### config.mk
export PLATFORM = asap7
export DESIGN_NAME = board_test_responder
export DESIGN_NICKNAME = d
export VERILOG_FILES = /design/src/rtl/tetris_pkg.sv /design/src/rtl/board_row_shifter.sv /design/src/rtl/board_test_responder.sv
export SDC_FILE = /design/constraint.sdc
export NUM_CORES = 1
export LEC_CHECK = 0
export BUFFER_PORTS_ARGS = -buffer_cell BUFx2_ASAP7_75t_R
export CELL_PAD_IN_SITES_DETAIL_PLACEMENT = 1
export CELL_PAD_IN_SITES_GLOBAL_PLACEMENT = 2
export CORE_ASPECT_RATIO = 1.2
export CORE_MARGIN = 1.5
export CORE_UTILIZATION = 34
export CORNER = TC
export DETAILED_ROUTE_END_ITERATION = 7
export GPL_TIMING_DRIVEN = 0
export PLACE_DENSITY = 0.75
export SYNTH_ARGS = -nofsm -noshare
export SYNTH_HDL_FRONTEND = slang
export SYNTH_HIERARCHICAL = 1
export SYNTH_MINIMUM_KEEP_SIZE = 0
export SYNTH_SLANG_ARGS = --single-unit
### constraint.sdc
# times in ps, capacitances in fF
create_clock -name clk -period 420 [get_ports clk]
set_input_delay 42 -clock clk [delete_from_list [all_inputs] [get_ports clk]]
set_output_delay 42 -clock clk [all_outputs]
set_load 0.5 [all_outputs]
### src/rtl/tetris_pkg.sv
// Shared board geometry, move codes, FSM encoding and cell index helpers.
// No logic of its own; latency n/a.
// No flow control; pure definitions.
package tetris_pkg;
    localparam int COLS   = 8;
    localparam int ROWS   = 8;
    localparam int CELL_W = 6;
    localparam int ROW_W  = 3;
    localparam int COL_W  = 3;

    localparam logic [1:0] MOVE_LEFT  = 2'b00;
    localparam logic [1:0] MOVE_RIGHT = 2'b01;
    localparam logic [1:0] MOVE_ROT   = 2'b10;
    localparam logic [1:0] MOVE_DOWN  = 2'b11;

    typedef enum logic [2:0] {
        ST_IDLE, ST_CHECK, ST_LOCK, ST_SCAN, ST_SHIFT, ST_RESP, ST_OVER
    } state_t;

    // row r occupies board[r]; bit c is column c, so the flat bit index equals the cell index
    typedef logic [ROWS-1:0][COLS-1:0] board_t;

    function automatic logic [ROW_W-1:0] cell_row(input logic [CELL_W-1:0] idx);
        return ROW_W'(idx / CELL_W'(COLS));
    endfunction

    function automatic logic [COL_W-1:0] cell_col(input logic [CELL_W-1:0] idx);
        return COL_W'(idx % CELL_W'(COLS));
    endfunction

    function automatic logic [CELL_W-1:0] cell_idx(input logic [ROW_W-1:0] row,
                                                    input logic [COL_W-1:0] col);
        return CELL_W'(row) * CELL_W'(COLS) + CELL_W'(col);
    endfunction

    function automatic board_t cell_mask(input logic [CELL_W-1:0] idx);
        board_t m;
        m = '0;
        m[cell_row(idx)][cell_col(idx)] = 1'b1;
        return m;
    endfunction
endpackage

### src/rtl/board_row_shifter.sv
// Occupancy board storage: lock OR-in, per-row full flags, one-cycle collapse of row shift_row.
// Lock/shift take effect at the next clock edge; row_full is combinational from the stored board.
// No backpressure; shift_en has priority over lock_en.
module board_row_shifter
    import tetris_pkg::*;
(
    input  logic                 clk,
    input  logic                 restart_n,
    input  logic                 lock_en,
    input  board_t               lock_mask,
    input  logic                 shift_en,
    input  logic [ROW_W-1:0]     shift_row,
    output board_t               board,
    output logic [ROWS-1:0]      row_full
);
    always_ff @(posedge clk or negedge restart_n) begin
        if (!restart_n) begin
            board <= '0;
        end else if (shift_en) begin
            // every row at or above the cleared one drops by one; the top refills empty
            for (int r = 0; r < ROWS-1; r++) begin
                if (r >= int'(shift_row)) board[r] <= board[r+1];
            end
            board[ROWS-1] <= '0;
        end else if (lock_en) begin
            board <= board | lock_mask;
        end
    end

    always_comb begin
        row_full = '0;
        for (int r = 0; r < ROWS; r++) row_full[r] = &board[r];
    end
endmodule

### src/rtl/board_test_responder.sv
// Answers piece placement requests against the board: accept, reject, lock+row clear, or game over.
// Accept/reject pulse 2 cycles after request; lock path 3+ROWS+2*cleared_rows cycles.
// Requests are only sampled in IDLE; a held test_in_sig re-arms after each next_play_sig pulse.
module board_test_responder
    import tetris_pkg::*;
(
    input  logic                 clk,
    input  logic                 restart_n,
    input  logic                 test_in_sig,
    input  logic                 new_block_in_sig,
    input  logic [1:0]           move_in_sig,
    input  logic [CELL_W-1:0]    test_blk_1,
    input  logic [CELL_W-1:0]    test_blk_2,
    input  logic [CELL_W-1:0]    test_blk_3,
    input  logic [CELL_W-1:0]    test_blk_4,
    input  logic [2:0]           test_width,
    input  logic [2:0]           test_height,
    input  logic [3:0]           test_pos_x,
    input  logic [3:0]           test_pos_y,
    input  logic [1:0]           test_rot,
    output logic                 next_play_sig,
    output logic                 make_sig,
    output logic                 clear_sig,
    output logic                 over_sig,
    output logic [3:0]           cur_pos_x_out,
    output logic [3:0]           cur_pos_y_out,
    output logic [1:0]           cur_rot_out,
    input  logic [ROW_W-1:0]     disp_row_sel,
    output logic [COLS-1:0]      disp_row_data
);
    state_t              state, state_nxt;
    board_t              board, lat_mask, act_mask;
    logic [ROWS-1:0]     row_full;
    logic [2:0]          lat_w, lat_h;
    logic [3:0]          lat_x, lat_y;
    logic [1:0]          lat_rot, lat_move;
    logic                lat_new;
    logic [ROW_W-1:0]    scan_row;
    logic                make_r, clear_r;
    logic                hit, accept, lock_en, shift_en, scan_inc;

    board_row_shifter u_board (
        .clk       (clk),
        .restart_n (restart_n),
        .lock_en   (lock_en),
        .lock_mask (act_mask),
        .shift_en  (shift_en),
        .shift_row (scan_row),
        .board     (board),
        .row_full  (row_full)
    );

    // 5-bit sums so an origin near the edge cannot wrap back into range
    assign hit = (({2'b00, lat_w} + {1'b0, lat_x}) > 5'(COLS))
               | (({2'b00, lat_h} + {1'b0, lat_y}) > 5'(ROWS))
               | (|(lat_mask & board));

    always_ff @(posedge clk or negedge restart_n) begin
        if (!restart_n) state <= ST_IDLE;
        else            state <= state_nxt;
    end

    always_comb begin
        state_nxt = state;
        accept    = 1'b0;
        lock_en   = 1'b0;
        shift_en  = 1'b0;
        scan_inc  = 1'b0;
        case (state)
            ST_IDLE:  if (test_in_sig) state_nxt = ST_CHECK;
            ST_CHECK: begin
                if (!hit) begin
                    accept    = 1'b1;
                    state_nxt = ST_RESP;
                end else if (lat_new)              state_nxt = ST_OVER;
                else if (lat_move == MOVE_DOWN)    state_nxt = ST_LOCK;
                else                               state_nxt = ST_RESP;
            end
            ST_LOCK: begin
                lock_en   = 1'b1;
                state_nxt = ST_SCAN;
            end
            ST_SCAN: begin
                if (row_full[scan_row])                  state_nxt = ST_SHIFT;
                else if (scan_row == ROW_W'(ROWS-1))     state_nxt = ST_RESP;
                else                                     scan_inc  = 1'b1;
            end
            ST_SHIFT: begin
                shift_en  = 1'b1;
                state_nxt = ST_SCAN;
            end
            ST_RESP:  state_nxt = ST_IDLE;
            ST_OVER:  state_nxt = ST_OVER;
            default:  state_nxt = ST_IDLE;
        endcase
    end

    always_ff @(posedge clk or negedge restart_n) begin
        if (!restart_n) begin
            lat_mask      <= '0;
            lat_w         <= '0;
            lat_h         <= '0;
            lat_x         <= '0;
            lat_y         <= '0;
            lat_rot       <= '0;
            lat_move      <= '0;
            lat_new       <= 1'b0;
            act_mask      <= '0;
            scan_row      <= '0;
            make_r        <= 1'b0;
            clear_r       <= 1'b0;
            cur_pos_x_out <= '0;
            cur_pos_y_out <= '0;
            cur_rot_out   <= '0;
        end else begin
            if (state == ST_IDLE && test_in_sig) begin
                lat_mask <= cell_mask(test_blk_1) | cell_mask(test_blk_2)
                          | cell_mask(test_blk_3) | cell_mask(test_blk_4);
                lat_w    <= test_width;
                lat_h    <= test_height;
                lat_x    <= test_pos_x;
                lat_y    <= test_pos_y;
                lat_rot  <= test_rot;
                lat_move <= move_in_sig;
                lat_new  <= new_block_in_sig;
            end
            if (accept) begin
                act_mask      <= lat_mask;
                cur_pos_x_out <= lat_x;
                cur_pos_y_out <= lat_y;
                cur_rot_out   <= lat_rot;
            end
            if (lock_en) begin
                act_mask <= '0;
                scan_row <= '0;
            end
            if (scan_inc) scan_row <= scan_row + 1'b1;
            if (state_nxt == ST_RESP) begin
                make_r  <= (state == ST_SCAN);
                clear_r <= 1'b0;
            end else if (state_nxt == ST_SHIFT) begin
                clear_r <= 1'b1;
            end
        end
    end

    assign next_play_sig = (state == ST_RESP);
    assign make_sig      = next_play_sig & make_r;
    assign clear_sig     = clear_r;
    assign over_sig      = (state == ST_OVER);
    assign disp_row_data = board[disp_row_sel] | act_mask[disp_row_sel];
endmodule
==> insert_results.sql <==
INSERT INTO impl_metrics (metric_group, metric, value, unit) VALUES
('outcome', 'status', 'complete, but fails checks', ''),
('outcome', 'failing_checks', 'setup timing', ''),
('timing', 'final_min_period_over_clock_period', '1.056', ''),
('worst_setup_path', 'cp.arrival', '505', 'ps'),
('yosys', 'synth.yosys.warnings', '33', ''),
('yosys', 'synthDistinctLibCells', '36', ''),
('clocking', 'numCtsBuffers', '14', ''),
('timing', 'rsz0062_at_grt', 'yes', ''),
('timing', 'final_critical_path_setup_slack', '-23.64', 'ps'),
('detailed_routing', 'final_wirelength', '6987', 'um'),
('timing', 'tightest_slew', '191.0', 'ps'),
('timing', 'finalHoldViolCount', '0', ''),
('yosys', 'synthesized_flop_and_latch_total', '229', ''),
('pwr', 'clock_power_share', '0.504', ''),
('worst_setup_path', 'worstPathRequired', '482', 'ps'),
('layout', 'finish.net_count', '1999', ''),
('timing', 'slew_viol_final', '0', ''),
('pwr', 'switching_power', '301.9', 'uW'),
('timing', 'setup_viol', '27', ''),
('worst_setup_path', 'crit_type', 'flip-flop to flip-flop', ''),
('die', 'initial_core_util', '0.3437', ''),
('placement', 'globalplace.congestion', '0.6257', ''),
('clocking', 'clk_transition_reported_paths', '17', 'ps'),
('yosys', 'synth.cell_area', '205.9', 'um2'),
('global_route', 'first_global_vias', '15030', ''),
('global_route', 'grt_max_degree', '73', ''),
('placement', 'dpl-instance-area', '227.9', 'um2'),
('global_route', 'globalRouteTotalUtil', '0.1071', ''),
('clocking', 'clk_path_buf_depth', '3', ''),
('clocking', 'tritoncts_clock_tree', 'built', ''),
('global_route', 'globalRoute.totalOverflow', '0', ''),
('yosys', 'seq_area_frac_synth', '0.4217', ''),
('yosys', 'synth.largest_area_cell', 'DFFASRHQNx1_ASAP7_75t_R', ''),
('run', 'max-cap-violations', '0', ''),
('placement', 'placement.setup.worst_slack', '-39.04', 'ps'),
('pwr', 'power_switching_share', '0.3145', ''),
('detailed_routing', 'route.detailed.wl_per_inst', '3.241', 'um'),
('pwr', 'intPower', '657.9', 'uW'),
('placement', 'port_buffers', '68', ''),
('timing', 'timing.setup.tns', '-155.3', 'ps'),
('pwr', 'powerDensity', '3958', 'nW/um2'),
('timing', 'clock.fmax', '2254', 'MHz'),
('placement', 'detailed_place_hpwl', '5662', 'um'),
('clocking', 'tritoncts_sink_count', '229', ''),
('layout', 'insertedDiodeCount', '0', ''),
('worst_setup_path', 'crit_path_frequent_cell', 'OR4x1_ASAP7_75t_R', ''),
('detailed_routing', 'detail_route.vias_per_cell', '7.862', ''),
('timing', 'hold_slack', '4.117', 'ps'),
('layout', 'layout.core_utilization', '0.4049', ''),
('detailed_routing', 'detail_route.iter0.violations', '345', ''),
('worst_setup_path', 'timing.critical_path.cells', 'INVx1 > AO22x1 > OR4x1 > OR4x1 > OR4x1 > OR3x1 > BUFx10 > BUFx4 > OAI21x1', ''),
('detailed_routing', 'route.vias.total', '16950', ''),
('yosys', 'synthesis.instances', '1532', ''),
('worst_setup_path', 'timing.reg2reg.setup_slack', '-24', 'ps'),
('worst_setup_path', 'crit_path_max_delay_family', 'simple AND/OR/NAND/NOR gates', ''),
('clocking', 'clock_tree.htree_level_count', '1', ''),
('pwr', 'max-vdd-ir-drop', '2.515', 'mV'),
('worst_setup_path', 'setup.worst_path.end_class', 'flip-flop', ''),
('layout', 'most-common-layout-cells', 'INVx1_ASAP7_75t_R, OR3x1_ASAP7_75t_R, DFFASRHQNx1_ASAP7_75t_R, TIEHIx1_ASAP7_75t_R, AO22x1_ASAP7_75t_R', ''),
('die', 'std_cell_rows', '99', ''),
('die', 'fp.coreArea', '599.0', 'um2'),
('detailed_routing', 'drt_drc_violations_left', '0', ''),
('detailed_routing', 'antenna_violating_nets_left', '0', ''),
('yosys', 'post-synth-top-area-fraction', '0.4217', ''),
('pwr', 'sequentialPowerShare', '0.379', ''),
('pwr', 'power.leakage', '0.2044', 'uW'),
('worst_setup_path', 'slowest_delay', '73', 'ps'),
('die', 'die_height', '29.95', 'um'),
('hold_path', 'hold_path.class', 'input port to asynchronous set/reset pin', ''),
('layout', 'final_area', '242.6', 'um2'),
('clocking', 'clk_latency', '85', 'ps');
layout make-up:
cell class                 count  area (um2)
clock inverter                 4      0.3645
multi-input combinational    956       100.1
fill                        3755       356.5
tap                          198       5.774
inverter                     273       12.07
tie                          229       10.02
clock buffer                  20       5.045
sequential                   229       86.81
buffer                        71       7.115
timing repair buffer         176       15.29
synth_stat cells:
cell and instances:
TIEHIx1_ASAP7_75t_R 2, AO32x1_ASAP7_75t_R 2, OAI21x1_ASAP7_75t_R 74, AND3x1_ASAP7_75t_R 114, AO22x1_ASAP7_75t_R 172, AOI21x1_ASAP7_75t_R 21
BUFx12f_ASAP7_75t_R 6, OA211x2_ASAP7_75t_R 13, INVx1_ASAP7_75t_R 270, OAI22x1_ASAP7_75t_R 10, OR4x1_ASAP7_75t_R 25, AND4x1_ASAP7_75t_R 2
NOR2x1_ASAP7_75t_R 28, AO221x1_ASAP7_75t_R 12, OR5x1_ASAP7_75t_R 10, NOR3x1_ASAP7_75t_R 2, OR2x2_ASAP7_75t_R 1, AOI211x1_ASAP7_75t_R 1
BUFx2_ASAP7_75t_R 48, AO21x1_ASAP7_75t_R 56, AND2x4_ASAP7_75t_R 1, NOR2x2_ASAP7_75t_R 1, OA21x2_ASAP7_75t_R 87, NAND3x1_ASAP7_75t_R 1
AOI22x1_ASAP7_75t_R 32, NAND2x1_ASAP7_75t_R 34, BUFx6f_ASAP7_75t_R 3, OR3x1_ASAP7_75t_R 237, BUFx4f_ASAP7_75t_R 6, AND2x2_ASAP7_75t_R 18
INVx2_ASAP7_75t_R 3, BUFx3_ASAP7_75t_R 8, BUFx5_ASAP7_75t_R 1, DFFASRHQNx1_ASAP7_75t_R 229, NAND2x2_ASAP7_75t_R 1, AND3x2_ASAP7_75t_R 1
per-stage QoR:
step / total power, uW / instances
global route: 987.7 / 2156
detailed placement: 477.3 / 2028
global placement: 472.8 / 2025
finish: 960.0 / 2156
floorplan: 434.2 / 1759
CTS: 962.9 / 2129
sequential cells by signal, summed over array words and instances (netlist names):
signal	flops
act_mask	64
lat_mask	64
u_board/board	64
cur_pos_x_out	4
cur_pos_y_out	4
lat_x	4
lat_y	4
lat_h	3
lat_w	3
scan_row	3
state	3
cur_rot_out	2
lat_move	2
lat_rot	2
clear_sig	1
lat_new	1
make_r	1
worst min-delay path: stages:
cell and delay [ps]:
BUFx2_ASAP7_75t_R 13, BUFx2_ASAP7_75t_R 17, BUFx6f_ASAP7_75t_R 17, BUFx24_ASAP7_75t_R 27
cell families (layout without fill, tap and decap cells):
family                 count (synthesis)  count (layout)  synth area share
flip-flops                           229             229            0.4217
buffers and inverters                345             544           0.09235
AND/OR/NAND/NOR                      476             476            0.2076
AO/OA/AOI/OAI                        480             480            0.2780
other                                  2             229         0.0004249
path summary, 6_finish.rpt:
kind,cells after the start,from,endpoint
worst min-delay path,4,restart_n,u_board/board[2]
worst min register to register,1,lat_mask[2],act_mask[2]
min in group clk,4,test_pos_x[2],lat_x[2]
worst max register to register,9,u_board/board[33],act_mask[11]
worst max-delay path,9,u_board/board[33],act_mask[11]
max in group asynchronous,5,restart_n,act_mask[53]
routing by layer:
metal | vias to the layer above | wire length (um) | GRT usage
M4 | 100 | 405 | 0.01263
M1 | 6037 | - | -
M7 | - | 5 | 0.0006560
M5 | 2 | 203 | 0.02309
M6 | 2 | 0 | 0
M2 | 9970 | 2673 | 0.2405
M3 | 840 | 3700 | 0.2401
power groups by stage:
stage	clock, uW	sequential, uW	combinational (uW)
floorplan	0	374	60.0
global placement	0	375	98.0
detailed placement	0	374	103
CTS	488	365	110
global route	507	364	117
finish	484	364	112
timing repair:
action	4_1_cts	5_1_grt
setup buffers	35	26
resized for setup	10	12
pin swaps	4	6
hold buffers	41	0
endpoints found under the setup margin	115	82
hold endpoints to repair	59	0
cloned	1	2
(Power assumes the default switching activity.)
